### config.mk
export PLATFORM = asap7
export DESIGN_NAME = mem_lsu
export DESIGN_NICKNAME = d
export VERILOG_FILES = /design/src/rtl/mem_lsu_pkg.sv /design/src/rtl/mem_lane_align.sv /design/src/rtl/mem_lsu.sv
export SDC_FILE = /design/constraint.sdc
export NUM_CORES = 1
export LEC_CHECK = 0
export BUFFER_PORTS_ARGS = -buffer_cell BUFx2_ASAP7_75t_R
export CAP_MARGIN = 5
export CORE_ASPECT_RATIO = 1.75
export CORE_UTILIZATION = 45
export CORNER = TC
export DETAILED_ROUTE_END_ITERATION = 10
export PLACE_DENSITY_LB_ADDON = 0.12
export RECOVER_POWER = 25
export SLEW_MARGIN = 40
export SYNTH_ARGS = -nofsm -noshare
export SYNTH_HDL_FRONTEND = slang
export SYNTH_SLANG_ARGS = --single-unit
### constraint.sdc
# times in ps, capacitances in fF
create_clock -name clk_i -period 345 [get_ports clk_i]
set_clock_uncertainty 15 [all_clocks]
set_input_delay 86.25 -clock clk_i [delete_from_list [all_inputs] [get_ports clk_i]]
set_output_delay 86.25 -clock clk_i [all_outputs]
set_load 0.5 [all_outputs]
### src/rtl/mem_lsu_pkg.sv
// Shared types for the load/store unit: access-size encodings, FSM states
// and the byte-lane mask helper used by the lane aligner.
package mem_lsu_pkg;

  typedef enum logic [1:0] {
    SZ_B = 2'b00,
    SZ_H = 2'b01,
    SZ_W = 2'b10,
    SZ_X = 2'b11
  } size_e;

  typedef enum logic [2:0] {
    IDLE,
    LD,
    ST_RD,
    ST_WR,
    RESP
  } state_e;

  // Byte lanes touched by an access of the given size at the given offset.
  function automatic logic [3:0] lane_mask(input logic [1:0] size, input logic [1:0] off);
    logic [3:0] m;
    case (size)
      SZ_B:    m = 4'b0001 << off;
      SZ_H:    m = off[1] ? 4'b1100 : 4'b0011;
      SZ_W:    m = 4'b1111;
      default: m = 4'b0000;
    endcase
    return m;
  endfunction

endpackage

### src/rtl/mem_lane_align.sv
// Little-endian lane handling: extracts and extends a load value from a memory
// word, and builds the write word by merging store data into the old word.
module mem_lane_align
  import mem_lsu_pkg::*;
(
  input  logic [31:0] word,
  input  logic [1:0]  off,
  input  logic [1:0]  size,
  input  logic        uns,
  input  logic [31:0] wdata,
  output logic [31:0] load_val,
  output logic [31:0] merged
);

  logic [7:0]  byte_lane;
  logic [15:0] half_lane;
  logic [31:0] wlanes;
  logic [3:0]  mask;

  always_comb begin
    case (off)
      2'd0:    byte_lane = word[7:0];
      2'd1:    byte_lane = word[15:8];
      2'd2:    byte_lane = word[23:16];
      default: byte_lane = word[31:24];
    endcase
    half_lane = off[1] ? word[31:16] : word[15:0];

    case (size)
      SZ_B:    load_val = {{24{byte_lane[7] & ~uns}}, byte_lane};
      SZ_H:    load_val = {{16{half_lane[15] & ~uns}}, half_lane};
      default: load_val = word;
    endcase
  end

  // Store data is replicated into every lane; the mask picks which lanes land.
  always_comb begin
    case (size)
      SZ_B:    wlanes = {4{wdata[7:0]}};
      SZ_H:    wlanes = {2{wdata[15:0]}};
      default: wlanes = wdata;
    endcase
    mask   = lane_mask(size, off);
    merged = word;
    for (int unsigned k = 0; k < 4; k++) begin
      if (mask[k]) merged[8*k +: 8] = wlanes[8*k +: 8];
    end
  end

endmodule

### src/rtl/mem_lsu.sv
// Load/store unit: single-outstanding core handshake in front of a
// word-addressed memory, with read-modify-write for sub-word stores.
module mem_lsu
  import mem_lsu_pkg::*;
#(
  parameter int unsigned DEPTH = 2048
) (
  input  logic        clk_i,
  input  logic        rst_n_i,
  input  logic        req_i,
  input  logic        we_i,
  input  logic [1:0]  size_i,
  input  logic        uns_i,
  input  logic [31:0] addr_i,
  input  logic [31:0] wdata_i,
  output logic        ready_o,
  output logic        valid_o,
  output logic        err_o,
  output logic [31:0] rdata_o,
  output logic [31:0] mem_a_o,
  output logic        mem_we_o,
  output logic [31:0] mem_wd_o,
  input  logic [31:0] mem_rd_i
);

  localparam logic [29:0] DEPTH_W = 30'(DEPTH);

  state_e      state;
  logic [1:0]  size_q;
  logic        uns_q;
  logic [31:0] addr_q;
  logic [31:0] wdata_q;
  logic        err_q;
  logic [31:0] rdata_q;
  logic [31:0] wd_q;
  logic        valid_q;
  logic        mwe_q;

  logic        illegal;
  logic [31:0] load_val;
  logic [31:0] merged;

  always_comb begin
    illegal = 1'b0;
    case (size_i)
      SZ_H:    illegal = addr_i[0];
      SZ_W:    illegal = |addr_i[1:0];
      SZ_X:    illegal = 1'b1;
      default: illegal = 1'b0;
    endcase
    if (addr_i[31:2] >= DEPTH_W) illegal = 1'b1;
  end

  mem_lane_align u_align (
    .word     (mem_rd_i),
    .off      (addr_q[1:0]),
    .size     (size_q),
    .uns      (uns_q),
    .wdata    (wdata_q),
    .load_val (load_val),
    .merged   (merged)
  );

  always_ff @(posedge clk_i) begin
    if (!rst_n_i) begin
      state   <= IDLE;
      size_q  <= '0;
      uns_q   <= 1'b0;
      addr_q  <= '0;
      wdata_q <= '0;
      err_q   <= 1'b0;
      rdata_q <= '0;
      wd_q    <= '0;
      valid_q <= 1'b0;
      mwe_q   <= 1'b0;
    end else begin
      valid_q <= 1'b0;
      mwe_q   <= 1'b0;
      case (state)
        IDLE: begin
          if (req_i) begin
            size_q  <= size_i;
            uns_q   <= uns_i;
            addr_q  <= addr_i;
            wdata_q <= wdata_i;
            err_q   <= illegal;
            if (illegal) begin
              rdata_q <= '0;
              valid_q <= 1'b1;
              state   <= RESP;
            end else if (!we_i) begin
              state <= LD;
            end else if (size_i == SZ_W) begin
              wd_q  <= wdata_i;
              mwe_q <= 1'b1;
              state <= ST_WR;
            end else begin
              state <= ST_RD;
            end
          end
        end
        LD: begin
          rdata_q <= load_val;
          valid_q <= 1'b1;
          state   <= RESP;
        end
        ST_RD: begin
          wd_q  <= merged;
          mwe_q <= 1'b1;
          state <= ST_WR;
        end
        ST_WR: begin
          valid_q <= 1'b1;
          state   <= RESP;
        end
        RESP:    state <= IDLE;
        default: state <= IDLE;
      endcase
    end
  end

  // Outputs are qualified by rst_n_i so an asserted reset silences them at
  // once, including a write that would otherwise commit from ST_WR.
  assign ready_o  = rst_n_i & (state == IDLE);
  assign valid_o  = rst_n_i & valid_q;
  assign err_o    = rst_n_i & valid_q & err_q;
  assign rdata_o  = rst_n_i ? rdata_q : '0;
  assign mem_a_o  = rst_n_i ? {addr_q[31:2], 2'b00} : '0;
  assign mem_we_o = rst_n_i & mwe_q;
  assign mem_wd_o = rst_n_i ? wd_q : '0;

endmodule

==> flow_summary.yaml, run 1 <==
detailed_routing:
  dr.pass1.iters: 5
  vias: 9473
  viasPerCell: 7.37
  wl_per_cell_um: 2.52
  drt_iter0_drc: 274
  routed_wl_mm: 3.24
  dr_wl_m4_um: 247
  m3WireLength_mm: 1.80
  drc: 0
  ant_nets: 0
  m2_length_mm: 1.04
placed_design:
  dp_hpwl_mm: 2.49
  placed_area_um2: 135
  pre_cts_ws_ps: -12.7
  portBuffers: 200
  globalplace.congestion: 0.579
cts:
  cts_inserted_buffers: 17
  htree_levels: 4
  cts_tree: "done"
  cts.path.max_buffers: 2
  numClockSinks: 137
  cts-root-buf: "BUFx8"
  cts_setup_buffers: 0
  clock_latency_ps: 82
  clk_pin_slew_worst_paths_ps: 11
worst_setup_path:
  required_ps: 244
  arrival_ps: 233
  r2r-start: "addr_q[1]$_SDFFE_PN0P_"
  critPathLaunchType: "input pin"
  crit_type: "input pin to primary output"
  r2r_slack_ps: 19
  critPathLaunch: "rst_n_i"
  path_cells: "BUFx3 > BUFx2 > AND2x2 > BUFx2"
  critPathMostFrequentCell: "BUFx2"
  critical_path_peak_fanout: 34
  cp_top_family: "buffers and inverters"
  crit_path_top_delay_cell: "BUFx2"
  max_stage_delay_ps: 60
  end_kind: "primary output"
  crit_buf_inv: 3
cells_and_area:
  fin_area_um2: 141
  layout_commonest_cell: "BUFx2"
  final_cell_mix: "210 x BUFx2, 137 x DFFHQNx1, 102 x OA211x2"
  final_layout_size_suffix_gt1_share_pct: 57.7
  fin_nets: 1219
  antenna_cells: 0
  num-fill-cells: 1485
  synthToLayoutAreaGrowth_pct: 19.3
pwr:
  p_switching_w: 0.000344
  internal_power_w: 0.00104
  p_clk_share_pct: 43.8
  swShare_pct: 24.9
  p_total_w: 0.00138
  ir_drop_mv: 3.72
  p_leak_nw: 135
  power_density_nw_per_um2: 9800
  pwr-share-seq_pct: 37.0
  comb_power_share_pct: 19.2
global_route:
  gr-total-overflow: 0
  grt_pass1_vias: 8862
  grt_pass1_wl_mm: 4.82
  grtUsageTotal_pct: 11.6
  grt_max_degree: 76
synthesis:
  synth_ff_type: "DFFHQNx1"
  netlist_area_um2: 118
  synth.area.top_cells: "DFFHQNx1 34%, OA211x2 10%, OA21x2 6.6%, AND2x2 6.1%, BUFx2 5.3%"
  yosys.area.top_type: "DFFHQNx1"
  synth_seq_cells: 137
  netlist.area_leader.share_pct: 33.8
  ys_warn_count: 1
  synth_cell_types: 37
  synthArstFlopShare_pct: 0
  postSynthAreaPerCell_um2: 0.125
  synthCells: 947
  ys_seq_area_share_pct: 33.8
die:
  core_area_um2: 260
  fp.dieH_um: 23.5
  dieArea_um2: 334
  rows: 79
  dieWidth_um: 14.3
  start_util_pct: 45.5
  ioPinCount: 203
run:
  drv_cap: 0
sta:
  rsz0062_at_grt: "no"
  slew_headroom_pct: 51.2
  fmaxAchievable_mhz: 2990
  finalHoldViolations: 0
  fin_crit_sh_pct: 96.8
  finalWorstSetupSlack_ps: 10.9
  tightestPinTransition_ps: 156
  whs_ps: 27.2
  setup_viol: 0
  drv_slew: 0
  finalCriticalPeriod_ps: 334
min_path:
  hold_class: "input pin to register"
  min_from: "uns_i"
run_status:
  status: "finished clean"
-- final timing paths --
kind                                                 end  cells after the start
worst max-delay path                          rdata_o[2]                      4
worst min-delay path                  uns_q$_SDFFE_PN0P_                      2
worst max register to register  rdata_q[14]$_SDFFE_PN0P_                      6
worst min register to register   rdata_q[5]$_SDFFE_PN0P_                      2
-- synthesized netlist by cell type, types with 2 or more instances --
cell      number
AO21x1        42
BUFx12f        2
OA211x2      102
AO222x2       14
INVx1         90
AO211x2        7
OR5x1          3
BUFx3          5
AND4x1        17
DFFHQNx1     137
NOR2x1        49
AO32x1        23
OR4x1          6
AND3x1        27
AO31x2         3
AND2x4         2
NAND2x1       19
AO221x1        9
AO21x2        16
OA31x2        11
OAI21x1        9
AOI211x1       3
OR2x2         57
OA21x2        77
BUFx2         86
AOI21x1       13
OR3x1          5
AOI22x1        8
AND2x2        82
AO22x1        16
-- worst register-to-register path, delay by kind of cell, from the launching register on --
kind / cells / stage delay (ps)
buffers and inverters: 1 / 33
and+or+nand+nor: 1 / 25
DFF: 1 / 64
AOI/OAI and AO/OA: 4 / 182
-- logic make-up after synthesis --
kind of cell / synth area share [%]
AO/OA/AOI/OAI: 36.0
AND/OR/NAND/NOR: 20.5
buffers and inverters: 9.71
flip-flops: 33.8
other: 0.0370
-- flip-flops by register name, indices dropped and copies added, names as in the netlist, 2 cells and up --
name / count
size_q: 2
addr_q: 32
state: 3
wd_q: 32
wdata_q: 32
rdata_q: 32
-- per-stage QoR --
stage	utilization (%)	cells	setup TNS, ps
after detailed placement	51.7	1255	-681
final	54.2	1285	0
after global routing	54.2	1285	0
after floorplan	-	948	0
after CTS	54.3	1285	0
after global placement	51.7	1255	-624
-- power groups by stage --
stage	clock (W)	combinational [W]	sequential, W
6_report	0.000607	0.000265	0.000512
5_1_grt	0.000628	0.000276	0.000513
4_1_cts	0.000611	0.000265	0.000512
3_5_place_dp	0	0.000264	0.000524
3_3_place_gp	0	0.000263	0.000524
2_1_floorplan	0	0.000209	0.000520
-- final cells by class --
| class | count | area [µm²] | share of cell area (%) |
|---|---|---|---|
| Multi-Input combinational cell | 623 | 66.9 | 47.4 |
| Sequential cell | 137 | 39.9 | 28.3 |
| Timing Repair Buffer | 244 | 18.7 | 13.3 |
| Clock buffer | 30 | 6.87 | 4.86 |
| Tap cell | 158 | 4.61 | 3.26 |
| Inverter | 91 | 4.01 | 2.84 |
| Tie cell | 2 | 0.0875 | 0.0620 |
-- timing repair --
action,CTS,global route
endpoints found under the hold margin,0,0
hold buffers,0,0
pin swaps,0,0
endpoints found under the setup margin,1,1
resized for setup,1,1
cloned,0,0
-- routing by layer --
| metal | GRT usage (%) | vias up | part of all wire, % |
|---|---|---|---|
| M3 | 27.0 | 528 | 55 |
| M7 | 0 | - | 0 |
| M2 | 20.6 | 5127 | 32 |
| M5 | 4.27 | 0 | 4.7 |
| M6 | 0 | 0 | 0 |
| M4 | 4.03 | 121 | 7.6 |
| M1 | - | 3697 | - |
No activity file was read; power rests on OpenSTA's default activity.
==> inputs of run 2 (changes only) <==
==> constraint.sdc (replaced) <==
# times in ps, capacitances in fF
create_clock -name clk_i -period 274 [get_ports clk_i]
set_clock_uncertainty 15 [all_clocks]
set_input_delay 68.5 -clock clk_i [delete_from_list [all_inputs] [get_ports clk_i]]
set_output_delay 68.5 -clock clk_i [all_outputs]
set_load 0.5 [all_outputs]
==> flow_summary.yaml, run 2 (synthesis results as in run 1) <==
cells_and_area:
  fin_nets: 1292
  regArea_um2: 39.9
  synthToLayoutAreaGrowth_pct: 28.7
  antenna_cells: 0
  multi_input_area_um2: 69.8
  final_cell_mix: "203 x BUFx2, 137 x DFFHQNx1, 104 x OA211x2"
  num-fill-cells: 1441
  final_core_utilization_pct: 58.5
  layout_commonest_cell: "BUFx2"
  final_layout_size_suffix_gt1_share_pct: 61.0
cts:
  htree_levels: 4
  postCtsHoldBufs: 0
  cts.path.max_buffers: 2
  cts_tree: "done"
  clock_latency_ps: 84
  cts_inserted_buffers: 17
  numClockSinks: 137
  cts-root-buf: "BUFx8"
  clk_pin_slew_worst_paths_ps: 12
sta:
  fmaxAchievable_mhz: 2990
  slew_headroom_pct: 40.1
  finalCriticalPeriod_ps: 335
  setup_viol: 110
  fin_crit_sh_pct: 122
  finalHoldViolations: 0
  drv_slew: 0
  tightestPinTransition_ps: 192
  rsz0062_at_grt: "yes"
  finalWorstSetupSlack_ps: -60.5
die:
  fp.dieH_um: 23.5
  dieWidth_um: 14.3
  ioPinCount: 203
  rows: 79
  start_util_pct: 45.5
  core_area_um2: 260
  dieArea_um2: 334
min_path:
  min_path_cells: 2
  min_from: "uns_i"
  holdPathEnd: "uns_q$_SDFFE_PN0P_"
  hold_class: "input pin to register"
detailed_routing:
  dr.pass1.iters: 4
  m3WireLength_mm: 1.86
  ant_nets: 0
  drt_iter0_drc: 185
  dr_wl_m4_um: 333
  wl_per_cell_um: 2.57
  m2_length_mm: 1.11
  routed_wl_mm: 3.48
  drc: 0
  viasPerCell: 7.37
  vias: 10000
pwr:
  power_density_nw_per_um2: 11600
  p_total_w: 0.00177
  p_leak_nw: 156
  ir_drop_mv: 4.77
worst_setup_path:
  required_ps: 191
  end_kind: "primary output"
  critPathLaunchType: "input pin"
  max_stage_delay_ps: 53
  r2r_slack_ps: -28
  rr_endpoint: "wd_q[11]$_SDFFE_PN0P_"
  r2r-start: "state[2]$_SDFFE_PN0P_"
  cp_top_family: "buffers and inverters"
  arrival_ps: 251
  critical_path_peak_fanout: 70
  worst-r2r-cell-count: 8
  crit_buf_inv: 3
  path_cells: "BUFx3 > BUFx10 > AND2x2 > BUFx2"
  crit_path_top_delay_cell: "AND2x2"
  crit_type: "input pin to primary output"
placed_design:
  dp_hpwl_mm: 2.59
  globalplace.congestion: 0.592
  portBuffers: 200
run_status:
  status: "complete, but fails checks"
  violations: "negative setup slack"
global_route:
  grt_pass1_vias: 9313
  grt_pass1_wl_mm: 5.09
  gr-total-overflow: 0
  grtUsageTotal_pct: 12.3
  grt_max_degree: 71
run:
  drv_cap: 0
[run 2: layout make-up]
type | count | share of cell area [%]
multi-input cells | 625 | 45.8
tie cells | 2 | 0.0574
well taps | 158 | 3.02
clock inverters | 1 | 0.0479
repair buffers | 315 | 17.9
inverters | 91 | 2.67
flip-flops and latches | 137 | 26.2
clock buffers | 27 | 4.28
[run 2: metrics by stage]
step / hold WS, ps / cell area, µm² / instances / setup slack (ps) / TNS, ps
detailed placement: 52.0 / 141 / 1309 / -60.6 / -3773
global placement: 52.1 / 141 / 1309 / -58.3 / -3749
finish: 7.38 / 152 / 1356 / -60.5 / -2565
global route: 3.99 / 152 / 1356 / -53.5 / -3106
CTS: 2.27 / 149 / 1351 / -30.4 / -583
floorplan: 50.6 / 119 / 948 / -37.2 / -2186
[run 2: layer usage]
layer	vias up	GRT usage (%)	share of wire, %
M1	3846	-	-
M7	-	0	0
M4	124	4.46	9.6
M6	0	0	0
M3	664	27.9	54
M2	5366	22.4	32
M5	0	4.92	5.0
[run 2: power by group]
group	leakage (nW)	switching, W	internal, W
registers	30.5	0.0000145	0.000628
logic	115	0.000179	0.000206
clock network	10.0	0.000256	0.000487
total	156	0.000450	0.00132
[run 2: how the worst max path moves through the flow]
stage	from	end	depth (start not counted)
after floorplan	state[1]$_SDFFE_PN0P_	wd_q[8]$_SDFFE_PN0P_	9
after global placement	addr_i[24]	wd_q[24]$_SDFFE_PN0P_	7
after detailed placement	addr_i[24]	wd_q[24]$_SDFFE_PN0P_	9
after CTS	state[1]$_SDFFE_PN0P_	ready_o	4
after global routing	rst_n_i	rdata_o[2]	4
final	rst_n_i	rdata_o[2]	4
[run 2: repair_timing]
| action | 4_1_cts | 5_1_grt |
|---|---|---|
| setup buffers | 6 | 2 |
| setup endpoints to repair | 66 | 128 |
| pin swaps | 5 | 4 |
| gates resized for setup | 27 | 60 |
| cloned | 8 | 3 |
==> inputs of run 3 (changes only) <==
--- a/config.mk
+++ b/config.mk
@@ -8,6 +8,7 @@
 export BUFFER_PORTS_ARGS = -buffer_cell BUFx2_ASAP7_75t_R
 export CAP_MARGIN = 5
 export CORE_ASPECT_RATIO = 1.75
+export CORE_MARGIN = 3
 export CORE_UTILIZATION = 45
 export CORNER = TC
 export DETAILED_ROUTE_END_ITERATION = 10
==> flow_summary.yaml, run 3 (synthesis results as in run 1) <==
sta:
  setup_viol: 95
  finalCriticalPeriod_ps: 314
  fmaxAchievable_mhz: 3190
  finalWorstSetupSlack_ps: -39.7
  finalHoldViolations: 0
  slew_headroom_pct: 79.1
  fin_crit_sh_pct: 115
  rsz0062_at_grt: "yes"
  whs_ps: 7.47
  drv_slew: 0
  tightestPinTransition_ps: 67.0
run_status:
  status: "complete, but fails checks"
  violations: "negative setup slack"
worst_setup_path:
  worst-r2r-cell-count: 8
  end_kind: "register"
  crit_path_top_delay_cell: "DFFHQNx1"
  r2r_slack_ps: -40
  critical_path_peak_fanout: 7
  crit_type: "register to register"
  required_ps: 338
  arrival_ps: 378
  path_cells: "AND3x4 > BUFx3 > BUFx6f > NAND2x2 > OR4x2 > BUFx6f > OA21x2 > OA211x2"
  critPathMostFrequentCell: "BUFx6f"
  max_stage_delay_ps: 58
  rr_endpoint: "wd_q[27]$_SDFFE_PN0P_"
  r2r-start: "state[1]$_SDFFE_PN0P_"
  critPathLaunchType: "register"
die:
  ioPinCount: 203
  dieWidth_um: 18.3
  core_area_um2: 257
  start_util_pct: 46.1
  dieArea_um2: 501
  fp.dieH_um: 27.5
  rows: 78
pwr:
  p_leak_nw: 159
  p_total_w: 0.00165
  ir_drop_mv: 4.96
  power_density_nw_per_um2: 10800
placed_design:
  placed_area_um2: 141
  place_inst: 1310
  pre_cts_ws_ps: -59.3
  portBuffers: 200
  globalplace.congestion: 0.618
  dp_hpwl_mm: 2.98
cts:
  clock_latency_ps: 88
  htree_levels: 4
  numClockSinks: 137
  cts_tree: "done"
  cts-root-buf: "BUFx4"
  clk_pin_slew_worst_paths_ps: 15
  cts.path.max_buffers: 2
  cts_inserted_buffers: 17
min_path:
  hold_class: "input pin to register"
  min_from: "we_i"
  holdPathEnd: "state[1]$_SDFFE_PN0P_"
  min_path_cells: 3
global_route:
  gr-total-overflow: 0
  grt_pass1_wl_mm: 5.56
  grtUsageTotal_pct: 9.00
  grt_pass1_vias: 9139
  grt_max_degree: 31
cells_and_area:
  final_cells: 1381
  layout_commonest_cell: "BUFx2"
  antenna_cells: 0
  final_cell_mix: "161 x BUFx2, 137 x DFFHQNx1, 131 x BUFx3"
  fin_area_um2: 153
  synthToLayoutAreaGrowth_pct: 29.6
  final_layout_size_suffix_gt1_share_pct: 62.4
  fin_nets: 1315
run:
  drv_cap: 0
detailed_routing:
  routed_wl_mm: 3.93
  dr.pass1.iters: 4
  viasPerCell: 7.34
  vias: 10100
  drc: 0
  ant_nets: 0
  wl_per_cell_um: 2.84
  drt_iter0_drc: 280
[run 3: worst max-delay path: cells and delay by family, from the launching register on]
kind | cells | cell delay, ps
buf+inv | 3 | 65
flops | 1 | 58
compound gates | 2 | 64
simple gates | 3 | 100
[run 3: worst max path at each step]
| stage | startpoint | slack, ps | endpoint |
|---|---|---|---|
| final | state[1]$_SDFFE_PN0P_ | -40 | wd_q[27]$_SDFFE_PN0P_ |
| after global routing | state[1]$_SDFFE_PN0P_ | -49 | ready_o |
| after global placement | addr_i[24] | -58 | wd_q[26]$_SDFFE_PN0P_ |
| after CTS | state[1]$_SDFFE_PN0P_ | -40 | ready_o |
| after floorplan | state[1]$_SDFFE_PN0P_ | -37 | wd_q[8]$_SDFFE_PN0P_ |
| after detailed placement | addr_i[24] | -59 | wd_q[26]$_SDFFE_PN0P_ |
[run 3: stage by stage]
step / util (%) / setup TNS [ps]
4_1_cts: 58.8 / -1034
5_1_grt: 59.7 / -2547
6_report: 59.7 / -1594
3_3_place_gp: 54.9 / -3562
2_1_floorplan: - / -2186
3_5_place_dp: 54.9 / -3613
[run 3: layout make-up]
type | count | area [µm²]
multi-input cells | 624 | 67.6
repair buffers | 339 | 31.8
inverters | 91 | 4.02
tie cells | 2 | 0.0875
clock inverters | 3 | 0.248
clock buffers | 29 | 5.13
well taps | 156 | 4.55
flip-flops and latches | 137 | 39.9
fillers | 1463 | 104
[run 3: routing by layer]
metal	routed length [µm]	vias to the layer above	share of wire, %	track usage, %
M5	216	4	5.5	3.61
M4	598	124	15	7.02
M3	1870	677	48	17.8
M7	0	-	0	0
M6	9	0	0.23	0
M2	1230	5433	31	15.8
M1	-	3893	-	-
[run 3: power by group]
| part | switching (W) | internal [W] |
|---|---|---|
| logic | 0.000181 | 0.000216 |
| registers | 0.0000141 | 0.000625 |
| clock network | 0.000237 | 0.000379 |
[run 3: repair_timing]
item / in CTS / in global routing
pin swaps: 14 / 2
hold buffers: 9 / 0
cloned: 10 / 6
hold endpoints to repair: 9 / 0
gates resized for setup: 96 / 41
setup buffers: 9 / 7
endpoints found under the setup margin: 111 / 210
